**src/rtl/rvfpm_pkg.sv**
```systemverilog
// Shared definitions for the FP offload issue path.
// Contents: default tag width, the seven FP major opcodes, the buffered
// entry layout and an opcode classifier.
// Entry fields are sized for the widest supported configuration; narrower
// instances zero-extend on entry and truncate on exit.
package rvfpm_pkg;

    localparam int X_ID_WIDTH_DEF = 4;
    localparam int ID_W_MAX       = 16;
    localparam int XLEN_MAX       = 64;

    localparam logic [6:0] OPC_LOAD_FP  = 7'b0000111;
    localparam logic [6:0] OPC_STORE_FP = 7'b0100111;
    localparam logic [6:0] OPC_OP_FP    = 7'b1010011;
    localparam logic [6:0] OPC_MADD     = 7'b1000011;
    localparam logic [6:0] OPC_MSUB     = 7'b1000111;
    localparam logic [6:0] OPC_NMSUB    = 7'b1001011;
    localparam logic [6:0] OPC_NMADD    = 7'b1001111;

    typedef struct packed {
        logic [31:0]         instr;
        logic [ID_W_MAX-1:0] id;
        logic [XLEN_MAX-1:0] rs1_data;
        logic [31:0]         mem_data;
    } issue_entry_t;

    function automatic logic is_fp_opcode(input logic [6:0] opc);
        return (opc == OPC_LOAD_FP) || (opc == OPC_STORE_FP) ||
               (opc == OPC_OP_FP)   || (opc == OPC_MADD)     ||
               (opc == OPC_MSUB)    || (opc == OPC_NMSUB)    ||
               (opc == OPC_NMADD);
    endfunction

endpackage

```
**src/rtl/rvfpm_fifo.sv**
```systemverilog
// Synchronous FIFO of issue_entry_t.
// Ports: ck (rising edge), rst (sync active-low), flush (clears occupancy,
// wins over push/pop), push/din, pop, head (entry at read pointer), count.
// Storage is not reset; count gates every use of head.
module rvfpm_fifo
    import rvfpm_pkg::*;
#(
    parameter int DEPTH = 4,
    localparam int AW   = $clog2(DEPTH)
) (
    input  logic         ck,
    input  logic         rst,
    input  logic         flush,
    input  logic         push,
    input  issue_entry_t din,
    input  logic         pop,
    output issue_entry_t head,
    output logic [AW:0]  count
);

    issue_entry_t mem [DEPTH];
    logic [AW-1:0] wr_ptr;
    logic [AW-1:0] rd_ptr;

    // Pointers wrap modulo DEPTH by natural overflow (DEPTH is a power of two).
    always_ff @(posedge ck) begin
        if (!rst || flush) begin
            wr_ptr <= '0;
            rd_ptr <= '0;
            count  <= '0;
        end else begin
            if (push) wr_ptr <= wr_ptr + 1'b1;
            if (pop)  rd_ptr <= rd_ptr + 1'b1;
            case ({push, pop})
                2'b10:   count <= count + 1'b1;
                2'b01:   count <= count - 1'b1;
                default: count <= count;
            endcase
        end
    end

    always_ff @(posedge ck) begin
        if (rst && !flush && push) mem[wr_ptr] <= din;
    end

    assign head = mem[rd_ptr];

endmodule

```
**src/rtl/rvfpm_issue_queue.sv**
```systemverilog
// FP offload issue queue between the core issue interface and the FPU.
// Ports: ck/rst (sync active-low); issue_* offer from core with same-cycle
// issue_ready/issue_accept; flush drops all entries; fpu_ready/enable hand
// one head entry per cycle to the FPU on instruction/id/data_fromXreg/
// data_fromMem; count is current occupancy.
module rvfpm_issue_queue
    import rvfpm_pkg::*;
#(
    parameter int DEPTH      = 4,
    parameter int XLEN       = 32,
    parameter int X_ID_WIDTH = X_ID_WIDTH_DEF
) (
    input  logic                     ck,
    input  logic                     rst,
    input  logic                     issue_valid,
    output logic                     issue_ready,
    input  logic [31:0]              issue_instr,
    input  logic [X_ID_WIDTH-1:0]    issue_id,
    input  logic [XLEN-1:0]          issue_rs1_data,
    input  logic [31:0]              issue_mem_data,
    output logic                     issue_accept,
    input  logic                     flush,
    input  logic                     fpu_ready,
    output logic                     enable,
    output logic [31:0]              instruction,
    output logic [X_ID_WIDTH-1:0]    id,
    output logic [XLEN-1:0]          data_fromXreg,
    output logic [31:0]              data_fromMem,
    output logic [$clog2(DEPTH):0]   count
);

    localparam int AW = $clog2(DEPTH);
    localparam logic [AW:0] DEPTH_C = (AW+1)'(DEPTH);

    issue_entry_t din;
    issue_entry_t head;
    logic         push;
    logic         nonempty;
    logic         unused_head;

    assign din.instr    = issue_instr;
    assign din.id       = ID_W_MAX'(issue_id);
    assign din.rs1_data = XLEN_MAX'(issue_rs1_data);
    assign din.mem_data = issue_mem_data;

    // Readiness ignores a same-cycle pop: a full queue refuses even if draining.
    assign issue_ready  = (count < DEPTH_C) && !flush;
    assign push         = issue_valid && issue_ready && is_fp_opcode(issue_instr[6:0]);
    assign issue_accept = push;

    assign nonempty = (count != '0);
    assign enable   = nonempty && fpu_ready && !flush;

    assign instruction   = nonempty ? head.instr                     : '0;
    assign id            = nonempty ? head.id[X_ID_WIDTH-1:0]        : '0;
    assign data_fromXreg = nonempty ? head.rs1_data[XLEN-1:0]        : '0;
    assign data_fromMem  = nonempty ? head.mem_data                  : '0;

    // Upper bits of the widened fields carry no information at this size.
    assign unused_head = ^head;

    rvfpm_fifo #(.DEPTH(DEPTH)) u_fifo (
        .ck    (ck),
        .rst   (rst),
        .flush (flush),
        .push  (push),
        .din   (din),
        .pop   (enable),
        .head  (head),
        .count (count)
    );

endmodule

```
**config.mk**
```make
export PLATFORM = asap7
export DESIGN_NAME = rvfpm_issue_queue
export DESIGN_NICKNAME = d
export VERILOG_FILES = /design/src/rtl/rvfpm_pkg.sv /design/src/rtl/rvfpm_fifo.sv /design/src/rtl/rvfpm_issue_queue.sv
export SDC_FILE = /design/constraint.sdc
export NUM_CORES = 1
export LEC_CHECK = 0
export BUFFER_PORTS_ARGS = -buffer_cell BUFx4_ASAP7_75t_R
export CAP_MARGIN = 20
export CORE_ASPECT_RATIO = 1.1
export CORE_MARGIN = 1.5
export CORE_UTILIZATION = 50
export CORNER = WC
export CTS_BUF_LIST = BUFx4_ASAP7_75t_R
export DETAILED_ROUTE_END_ITERATION = 12
export PLACE_DENSITY = 0.75
export RECOVER_POWER = 100
export SLEW_MARGIN = 40
export SYNTH_ARGS = -nofsm -noshare
export SYNTH_HDL_FRONTEND = slang
export SYNTH_HIERARCHICAL = 1
export SYNTH_MINIMUM_KEEP_SIZE = 0
export SYNTH_SLANG_ARGS = --single-unit
```
**constraint.sdc**
```tcl
# times in ps, capacitances in fF
create_clock -name ck -period 510 [get_ports ck]
set_input_delay 51 -clock ck [delete_from_list [all_inputs] [get_ports ck]]
set_output_delay 51 -clock ck [all_outputs]
set_load 0.5 [all_outputs]
```
==> results.sh, run 1 <==
export IMPL_global_route_usage_total_pct=9.85
export IMPL_wl_per_cell_um=2.08
export IMPL_vias=20400
export IMPL_cpLargestDelayFamily="buffers and inverters"
export IMPL_grt_max_degree=101
export IMPL_post_route_clock_period_utilization_pct=118
export IMPL_clockRootBuffer="BUFx4_ASAP7_75t_R"
export IMPL_clkPwrFrac_pct=36.9
export IMPL_cap_violations=0
export IMPL_timing_critical_path_arrival_ps=552
export IMPL_maxSlewViolCount=0
export IMPL_slowest_delay_ps=120
export IMPL_worstSkewPairLatency_ps=152
export IMPL_power_density_nw_per_um2=4260
export IMPL_achievable_frequency_mhz=1660
export IMPL_final_setup_tns_ps=-17256
export IMPL_slew_headroom_pct=64.8
export IMPL_final_setup_skew_ps=10.8
export IMPL_chipWidth_um=25.7
export IMPL_place_congestion=0.543
export IMPL_preCtsSetupSlack_ps=15.3
export IMPL_numPortBuffers=210
export IMPL_drive_gt1_share_pct=39.5
export IMPL_grt_pass1_vias=19400
export IMPL_drc=0
export IMPL_power_static_leakage_nw=5970
export IMPL_cts_sink_count=409
export IMPL_rsz0062_at_grt="yes"
export IMPL_timing_critical_path_to_type="output port"
export IMPL_initial_utilization_pct=50.3
export IMPL_hp_class="in -> reg"
export IMPL_final_net_count=2917
export IMPL_power_share_sequential_pct=52.3
export IMPL_yosysWarningCount=33
export IMPL_final_critical_path_setup_slack_ps=-93.5
export IMPL_numCtsBuffers=73
export IMPL_clock_path_buffers=3
export IMPL_crit_path_cell_trace="BUFx10, BUFx12f, OA211x2, AO21x1, AND2x4, BUFx4"
export IMPL_clk_pin_slew_worst_paths_ps=27
export IMPL_power_frac_comb_pct=10.8
export IMPL_antenna_cells_inserted=0
export IMPL_tritoncts="done"
export IMPL_stdcell_count=3035
export IMPL_run_status="complete, but fails checks"
export IMPL_failed_checks="setup timing"
export IMPL_rows=92
export IMPL_hold_viol_final=0
export IMPL_routed_wirelength_um=6310
export IMPL_ioPinCount=211
export IMPL_max_slew_worst_pin_slew_ps=112
export IMPL_power_report_internal_total_w=0.00117
export IMPL_core_area_um2=563
export IMPL_numPlacedInstances=2566
export IMPL_net_switching_power_w=0.000323
export IMPL_switching_share_pct=21.5
export IMPL_die_area_um2=719
export IMPL_area_growth_synth_to_final_pct=24.4
export IMPL_wire_length_of_the_first_global_routing_pass_um=9480
export IMPL_route_detailed_vias_per_inst=6.73
export IMPL_crit_buf_inv=3
export IMPL_postRouteAntennaNets=0
export IMPL_ir_worst_vdd_mv=1.46
export IMPL_critical_path_peak_fanout=16
export IMPL_timing_critical_path_from_type="flop"
export IMPL_syn_avg_cell_area_um2=0.125
export IMPL_timing_hold_ws_ps=28.3
export IMPL_critPathKind="reg -> out"
export IMPL_die_height_um=28.0
export IMPL_firstDrtPassIters=4
export IMPL_syn_area_um2=284
export IMPL_timing_final_setup_violations=469
export IMPL_globalRouteOverflowTotal=0
export IMPL_critical_path_slowest_cell="DFFHQNx3_ASAP7_75t_R"
export IMPL_cts_htree_levels=3
export IMPL_postSynthCellCount=2265
export IMPL_report_power_total_w=0.00150
export IMPL_critPathRequiredTime_ps=459
export IMPL_final_period_minus_worst_setup_slack_ps=603
export IMPL_dpl_hpwl_um=3800
export IMPL_drtIter0Drc=355
## layout by cell type (no fill, tap or decap), drive strengths merged
cell,n
NAND2,101
OR5,1
AND4,4
OR2,1
NOR2,401
NOR3,1
OAI21,2
INV,220
AND3,9
AOI211,1
OA211,100
AND2,201
BUF,783
OA21,5
OR3,4
AND5,3
DFFHQN,409
AO21,602
XNOR2,3
## worst register-to-register path, stage delays in order (launching register included)
cell and delay [ps]:
DFFHQNx1_ASAP7_75t_R 89, INVx2_ASAP7_75t_R 19, BUFx2_ASAP7_75t_R 32, NOR2x1_ASAP7_75t_R 17, AND3x1_ASAP7_75t_R 38, AND4x1_ASAP7_75t_R 42, BUFx2_ASAP7_75t_R 45, BUFx2_ASAP7_75t_R 41
AND5x2_ASAP7_75t_R 63, BUFx6f_ASAP7_75t_R 47, BUFx6f_ASAP7_75t_R 53, NOR2x1_ASAP7_75t_R 24, AO21x1_ASAP7_75t_R 35
## power groups by stage
stage	logic [W]	registers, W	clock network (W)
2_1_floorplan	0.0000912	0.000812	0
3_3_place_gp	0.000127	0.000813	0
3_5_place_dp	0.000128	0.000813	0
4_1_cts	0.000159	0.000787	0.000559
5_1_grt	0.000169	0.000787	0.000587
6_report	0.000162	0.000786	0.000554
## metal layers
| layer | vias to the layer above | wire length (um) | share of wire (%) | global-route usage, % |
|---|---|---|---|---|
| M7 | - | 0 | 0 | 0 |
| M6 | 0 | 0 | 0 | 0 |
| M5 | 0 | 169 | 2.7 | 2.52 |
| M4 | 184 | 563 | 8.9 | 2.43 |
| M3 | 1124 | 3140 | 50 | 20.8 |
| M2 | 10800 | 2430 | 39 | 22.0 |
| M1 | 8354 | - | - | - |
## registers in the layout, summed over array words and instances, names as in the netlist, named ones only
signal         count
u_fifo/mem       400
u_fifo/count       3
u_fifo/rd_ptr      2
u_fifo/wr_ptr      2
## final timing paths
| check | from | end | slack, ps | depth (start not counted) |
|---|---|---|---|---|
| worst min-delay path | issue_mem_data[14] | u_fifo/mem[0][14] | 28 | 5 |
| worst min register to register | u_fifo/rd_ptr[1] | flop | 100 | 2 |
| worst max register to register | u_fifo/count[2] | u_fifo/mem[1][130] | -45 | 12 |
| worst max-delay path | flop | data_fromXreg[4] | -93 | 6 |
## stage by stage
step           utilization (%)  area [um2]
2_1_floorplan                -         284
3_3_place_gp              53.9         303
3_5_place_dp              53.9         303
4_1_cts                   60.8         342
5_1_grt                   62.6         353
6_report                  62.6         353
## cell type report
| class | instances | area [um2] |
|---|---|---|
| clock buffers | 108 | 11.0 |
| inverters | 214 | 9.48 |
| clock inverters | 6 | 0.350 |
| multi-input cells | 1439 | 136 |
| flip-flops and latches | 409 | 119 |
| repair buffers | 675 | 71.7 |
| well taps | 184 | 5.37 |
| fillers | 2559 | 211 |
## timing repair
item                       4_1_cts  5_1_grt
setup buffers                   11        9
hold buffers                   302        5
setup endpoints to repair      100      489
pin swaps                       30       17
hold endpoints to repair       409       17
gates resized for setup        124      179
gates cloned                     5       23
Note: power is estimated with default switching activity, not from simulation.
==> inputs of run 2 (changes only) <==
==> constraint.sdc (replaced) <==
# times in ps, capacitances in fF
create_clock -name ck -period 510 [get_ports ck]
set_input_delay 102 -clock ck [delete_from_list [all_inputs] [get_ports ck]]
set_output_delay 102 -clock ck [all_outputs]
set_load 0.5 [all_outputs]
==> run 2 against run 1 <==
The flow still finishes with violations (setup timing); design area fell by 2.0%; worst hold slack got worse by 6.2 ps; largest cell class unchanged; critical path type unchanged; worst setup slack worse by 46 ps; highest routed layer is now M7.
==> results.sh, run 2 (synthesized netlist as in run 1, its figures left out) <==
export IMPL_final_setup_skew_ps=9.26
export IMPL_route_detailed_vias_per_inst=6.80
export IMPL_timing_critical_path_to_type="output port"
export IMPL_cts_htree_levels=3
export IMPL_run_status="complete, but fails checks"
export IMPL_power_density_nw_per_um2=4290
export IMPL_dr_max_layer_used="M7"
export IMPL_firstDrtPassIters=4
export IMPL_drtIter0Drc=476
export IMPL_layout_commonest_cell="AO21x1_ASAP7_75t_R"
export IMPL_layout_cells_most_common_list="AO21x1_ASAP7_75t_R (586), DFFHQNx1_ASAP7_75t_R (407), NOR2x1_ASAP7_75t_R (399)"
export IMPL_net_switching_power_w=0.000325
export IMPL_critPathRequiredTime_ps=408
export IMPL_largest_register_ffs=400
export IMPL_rows=92
export IMPL_antenna_cells_inserted=0
export IMPL_regToRegEndpoint="u_fifo/mem[1][124]"
export IMPL_grt_max_degree=101
export IMPL_achievable_frequency_mhz=1540
export IMPL_post_route_clock_period_utilization_pct=127
export IMPL_filler_cell_count_in_the_final_layout=2614
export IMPL_chipWidth_um=25.7
export IMPL_worstSkewPairLatency_ps=149
export IMPL_final_period_minus_worst_setup_slack_ps=650
export IMPL_rr_startpoint="u_fifo/count[2]"
export IMPL_failed_checks="setup timing"
export IMPL_critPathKind="reg -> out"
export IMPL_regToRegSetupSlack_ps=-55
export IMPL_timing_final_setup_violations=476
export IMPL_reg2reg_depth=12
export IMPL_critical_path_peak_fanout=10
export IMPL_drive_gt1_share_pct=36.0
export IMPL_max_slew_worst_pin_slew_ps=186
export IMPL_place_congestion=0.551
export IMPL_routed_wirelength_um=6010
export IMPL_numPlacedInstances=2598
export IMPL_grt_pass1_vias=18400
export IMPL_m3RoutedLength_um=2890
export IMPL_wire_length_of_the_first_global_routing_pass_um=9320
export IMPL_cts_sink_count=409
export IMPL_numPortBuffers=210
export IMPL_endpoint="data_fromMem[18]"
export IMPL_timing_critical_path_from_type="flop"
export IMPL_hold_viol_final=0
export IMPL_hp_class="in -> reg"
export IMPL_global_route_usage_total_pct=9.79
export IMPL_multiInputGateArea_um2=136
export IMPL_timing_critical_path_arrival_ps=548
export IMPL_clock_path_buffers=3
export IMPL_final_net_count=2744
export IMPL_clockRootBuffer="BUFx4_ASAP7_75t_R"
export IMPL_rsz0062_at_grt="yes"
export IMPL_regMostFlops="u_fifo/mem"
export IMPL_clk_pin_slew_worst_paths_ps=30
export IMPL_preCtsSetupSlack_ps=-53.1
export IMPL_ir_worst_vdd_mv=1.35
export IMPL_numCtsBuffers=73
export IMPL_die_height_um=28.0
export IMPL_initial_utilization_pct=50.3
export IMPL_top_regs="u_fifo/mem (400), u_fifo/count (3)"
export IMPL_cap_violations=0
export IMPL_power_report_internal_total_w=0.00115
export IMPL_clkPwrFrac_pct=37.6
export IMPL_power_share_sequential_pct=52.9
export IMPL_core_area_um2=563
export IMPL_maxSlewViolCount=0
export IMPL_area_growth_synth_to_final_pct=22.0
export IMPL_register_area_um2=119
export IMPL_drc=0
export IMPL_final_critical_path_setup_slack_ps=-140
export IMPL_die_area_um2=719
export IMPL_power_frac_comb_pct=9.5
export IMPL_ioPinCount=211
export IMPL_globalRouteOverflowTotal=0
export IMPL_wl_m4_um=506
export IMPL_slew_headroom_pct=41.8
export IMPL_stdcell_count=2869
export IMPL_dpl_hpwl_um=3890
export IMPL_routedLengthm2_um=2400
export IMPL_wl_per_cell_um=2.09
export IMPL_switching_share_pct=21.9
export IMPL_vias=19500
export IMPL_tritoncts="done"
export IMPL_postRouteAntennaNets=0
export IMPL_power_static_leakage_nw=6090
run 2: worst min-delay path by stage:
stage                             startpoint                 end  slack (ps)  cells after the start
after CTS                              flush     u_fifo/count[2]           4                      3
after detailed placement  u_fifo/mem[0][121]  u_fifo/mem[0][121]         103                      2
after global placement    u_fifo/mem[0][121]  u_fifo/mem[0][121]         101                      2
after global routing      issue_mem_data[20]   u_fifo/mem[2][20]           5                      3
after floorplan                        flush     u_fifo/count[2]          96                      1
final                        issue_instr[28]  u_fifo/mem[1][140]          22                      3
run 2: stage by stage:
step / instance area [um2] / util [%] / setup TNS (ps) / total power, W / hold WS [ps]
after floorplan: 284 / - / 0 / 0.000903 / 95.6
after global placement: 307 / 54.5 / -16632 / 0.000939 / 101
after detailed placement: 307 / 54.5 / -16490 / 0.000941 / 103
after CTS: 342 / 60.6 / -19059 / 0.00149 / 4.21
after global routing: 346 / 61.4 / -37072 / 0.00153 / 5.21
final: 346 / 61.4 / -26308 / 0.00149 / 22.1
run 2: power groups by stage:
stage	clock network (W)	registers, W	logic [W]
after global routing	0.000592	0.000786	0.000147
after floorplan	0	0.000812	0.0000912
after global placement	0	0.000813	0.000127
after detailed placement	0	0.000813	0.000128
final	0.000558	0.000786	0.000140
after CTS	0.000563	0.000786	0.000140
run 2: what timing repair did:
action                                 4_1_cts  5_1_grt
endpoints found under the hold margin      378        1
setup endpoints to repair                  366      496
setup buffers                               13        8
cloned                                      28        6
resized for setup                          291       72
hold buffers                                95        1
pin swaps                                   66       18
run 2: per-layer routing:
metal	vias to the layer above	track usage, %
M3	1014	20.1
M1	8015	-
M7	-	0
M5	6	2.57
M4	210	2.51
M6	6	0
M2	10300	22.4
run 2: cell type report:
cell class	count	area share (%)
Clock buffer	105	3.10
Clock inverter	16	0.274
Inverter	214	2.74
Multi-Input combinational cell	1439	39.3
Sequential cell	409	34.5
Tap cell	184	1.55
Timing Repair Buffer	502	18.5
run 2: critical path: stages, from the launching register on:
cell and delay, ps:
DFFHQNx3_ASAP7_75t_R 117, BUFx6f_ASAP7_75t_R 42, BUFx12f_ASAP7_75t_R 33, BUFx6f_ASAP7_75t_R 38, OA211x2_ASAP7_75t_R 48, AO21x1_ASAP7_75t_R 40
AND2x4_ASAP7_75t_R 33, BUFx4_ASAP7_75t_R 38
==> inputs of run 3 (changes only) <==
--- a/config.mk
+++ b/config.mk
@@ -18,6 +18,4 @@
 export SLEW_MARGIN = 40
 export SYNTH_ARGS = -nofsm -noshare
 export SYNTH_HDL_FRONTEND = slang
-export SYNTH_HIERARCHICAL = 1
-export SYNTH_MINIMUM_KEEP_SIZE = 0
 export SYNTH_SLANG_ARGS = --single-unit
==> run 3 against run 2 <==
Global-route usage up 1.8 points; power grew 6.9%; critical path type unchanged; the run ends with slew limit, setup timing unresolved; non-clock buffer count down 173; largest cell class unchanged.
==> results.sh, run 3 <==
export IMPL_antenna_cells_inserted=0
export IMPL_clock_path_buffers=3
export IMPL_grt_max_degree=103
export IMPL_top_regs="u_fifo.mem (400), u_fifo.count (3)"
export IMPL_drive_gt1_share_pct=44.4
export IMPL_syn_num_nets=2528
export IMPL_yosys_cell_count_top_type="OA21x2_ASAP7_75t_R"
export IMPL_area_growth_synth_to_final_pct=12.1
export IMPL_timing_critical_path_arrival_ps=530
export IMPL_dpl_hpwl_um=4480
export IMPL_critPathRequiredTime_ps=408
export IMPL_timing_critical_path_from_type="flop"
export IMPL_cts_htree_levels=3
export IMPL_regMostFlops="u_fifo.mem"
export IMPL_initial_utilization_pct=50.4
export IMPL_syn_avg_cell_area_um2=0.123
export IMPL_die_area_um2=750
export IMPL_wl_per_cell_um=2.69
export IMPL_die_height_um=28.6
export IMPL_multiInputGateArea_um2=138
export IMPL_rows=94
export IMPL_synth_cell_types=28
export IMPL_slew_headroom_pct=-3.76
export IMPL_vias=23300
export IMPL_report_power_total_w=0.00159
export IMPL_critPathKind="reg -> out"
export IMPL_global_route_usage_total_pct=11.6
export IMPL_critical_path_peak_fanout=32
export IMPL_netlist_top_cells_count="OA21x2_ASAP7_75t_R (493), DFFHQNx1_ASAP7_75t_R (409), INVx1_ASAP7_75t_R (406)"
export IMPL_hold_buffers=0
export IMPL_clk_pin_slew_worst_paths_ps=28
export IMPL_synth_yosys_seq_area_share_pct=40.1
export IMPL_failed_checks="slew limit, setup timing"
export IMPL_worstSkewPairLatency_ps=155
export IMPL_power_density_nw_per_um2=4770
export IMPL_postRouteAntennaNets=0
export IMPL_stdcell_count=2810
export IMPL_ioPinCount=211
export IMPL_largest_register_ffs=400
export IMPL_power_static_leakage_nw=5130
export IMPL_synthArstFlopShare_pct=0
export IMPL_routed_wirelength_um=7560
export IMPL_ys_flop_type="DFFHQNx1_ASAP7_75t_R"
export IMPL_numPortBuffers=210
export IMPL_synth_ff_latch_count=409
export IMPL_preCtsSetupSlack_ps=19.2
export IMPL_cts_sink_count=409
export IMPL_hold_viol_final=0
export IMPL_place_congestion=0.553
export IMPL_route_detailed_vias_per_inst=8.29
export IMPL_post_route_clock_period_utilization_pct=124
export IMPL_numCtsBuffers=75
export IMPL_final_period_minus_worst_setup_slack_ps=632
export IMPL_yosys_area_top_type="DFFHQNx1_ASAP7_75t_R"
export IMPL_final_setup_skew_ps=11.6
export IMPL_layout_commonest_cell="OA21x2_ASAP7_75t_R"
export IMPL_final_net_count=2679
export IMPL_timing_hold_ws_ps=27.2
export IMPL_final_critical_path_setup_slack_ps=-122
export IMPL_timing_critical_path_to_type="output port"
export IMPL_tritoncts="done"
export IMPL_firstDrtPassIters=4
export IMPL_register_area_um2=119
export IMPL_layout_cells_most_common_list="OA21x2_ASAP7_75t_R (493), DFFHQNx1_ASAP7_75t_R (407), INVx1_ASAP7_75t_R (405)"
export IMPL_ir_worst_vdd_mv=1.40
export IMPL_cap_violations=0
export IMPL_netlist_top_cells_area="DFFHQNx1_ASAP7_75t_R (40%), OA21x2_ASAP7_75t_R (17%), OR4x1_ASAP7_75t_R (14%), OA211x2_ASAP7_75t_R (7.8%), NAND2x1_ASAP7_75t_R (6.2%)"
export IMPL_maxSlewViolCount=72
export IMPL_rsz0062_at_grt="yes"
export IMPL_clockRootBuffer="BUFx4_ASAP7_75t_R"
export IMPL_numPlacedInstances=2661
export IMPL_achievable_frequency_mhz=1580
export IMPL_globalRouteOverflowTotal=0
export IMPL_run_status="complete, but fails checks"
export IMPL_drc=0
export IMPL_chipWidth_um=26.2
export IMPL_filler_cell_count_in_the_final_layout=3039
export IMPL_syn_area_um2=297
export IMPL_layout_core_utilization_pct=56.5
export IMPL_wire_length_of_the_first_global_routing_pass_um=11400
export IMPL_core_area_um2=589
export IMPL_drtIter0Drc=577
export IMPL_max_slew_worst_pin_slew_ps=332
export IMPL_timing_final_setup_violations=122
export IMPL_yosysWarningCount=1
export IMPL_hp_class="in -> reg"
export IMPL_postSynthCellCount=2423
export IMPL_netlist_area_leader_share_pct=40.1
export IMPL_grt_pass1_vias=21100
==> run 3: logic make-up (layout without fill, tap and decap cells) <==
family	after synthesis	in the layout	share of synthesized area [%]
AOI/OAI and AO/OA	704	704	25.3
xor gates and xnor gates	1	1	0.0540
buffers and inverters	662	861	13.1
DFF	409	409	40.1
and+or+nand+nor	647	647	21.4
==> run 3: worst max-delay path, stage by stage, from the launching register on <==
cell and delay (ps):
DFFHQNx3_ASAP7_75t_R 121, BUFx6f_ASAP7_75t_R 51, BUFx10_ASAP7_75t_R 54, OA211x2_ASAP7_75t_R 61, OA21x2_ASAP7_75t_R 38, BUFx4_ASAP7_75t_R 38
==> run 3: layout make-up <==
type                    count  share of cell area, %
multi-input cells        1352                   41.5
well taps                 188                   1.65
clock buffers             116                   3.55
flip-flops and latches    409                   35.8
inverters                 407                   5.40
clock inverters             9                  0.158
repair buffers            329                   11.9
==> run 3: power breakdown <==
part	total [W]	internal [W]	leakage (nW)	switching, W
Sequential	0.000822	0.000800	1060	0.0000213
Combinational	0.000176	0.0000984	3880	0.0000736
Clock	0.000590	0.000318	198	0.000271
Total	0.00159	0.00122	5130	0.000366
==> run 3: repair_timing <==
item	CTS	global route
resized for setup	119	12
pin swaps	9	27
setup buffers	8	0
gates cloned	8	2
endpoints found under the setup margin	102	102
endpoints found under the hold margin	0	0
==> run 3: per-stage QoR <==
| stage | instance area [um2] | TNS (ps) |
|---|---|---|
| after floorplan | 297 | 0 |
| after global placement | 314 | 0 |
| after detailed placement | 314 | 0 |
| after CTS | 333 | -11545 |
| after global routing | 333 | -14302 |
| final | 333 | -10932 |
==> run 3: metal layers <==
| metal | GRT usage [%] | routed length (um) | vias to the layer above |
|---|---|---|---|
| M7 | 0 | 0 | - |
| M6 | 0 | 0 | 2 |
| M5 | 3.35 | 285 | 4 |
| M4 | 3.07 | 878 | 254 |
| M3 | 23.8 | 3680 | 1758 |
| M2 | 26.1 | 2710 | 12600 |
| M1 | - | - | 8717 |
==> run 3: path summary, 6_finish.rpt <==
kind,startpoint,to,slack [ps],cells past startpoint
min reg2reg,u_fifo.mem[2][68],u_fifo.mem[2][68],76,1
min,issue_rs1_data[6],u_fifo.mem[2][38],27,3
max reg2reg,u_fifo.count[2],u_fifo.mem[2][91],-3,7
max,flop,instruction[28],-122,5
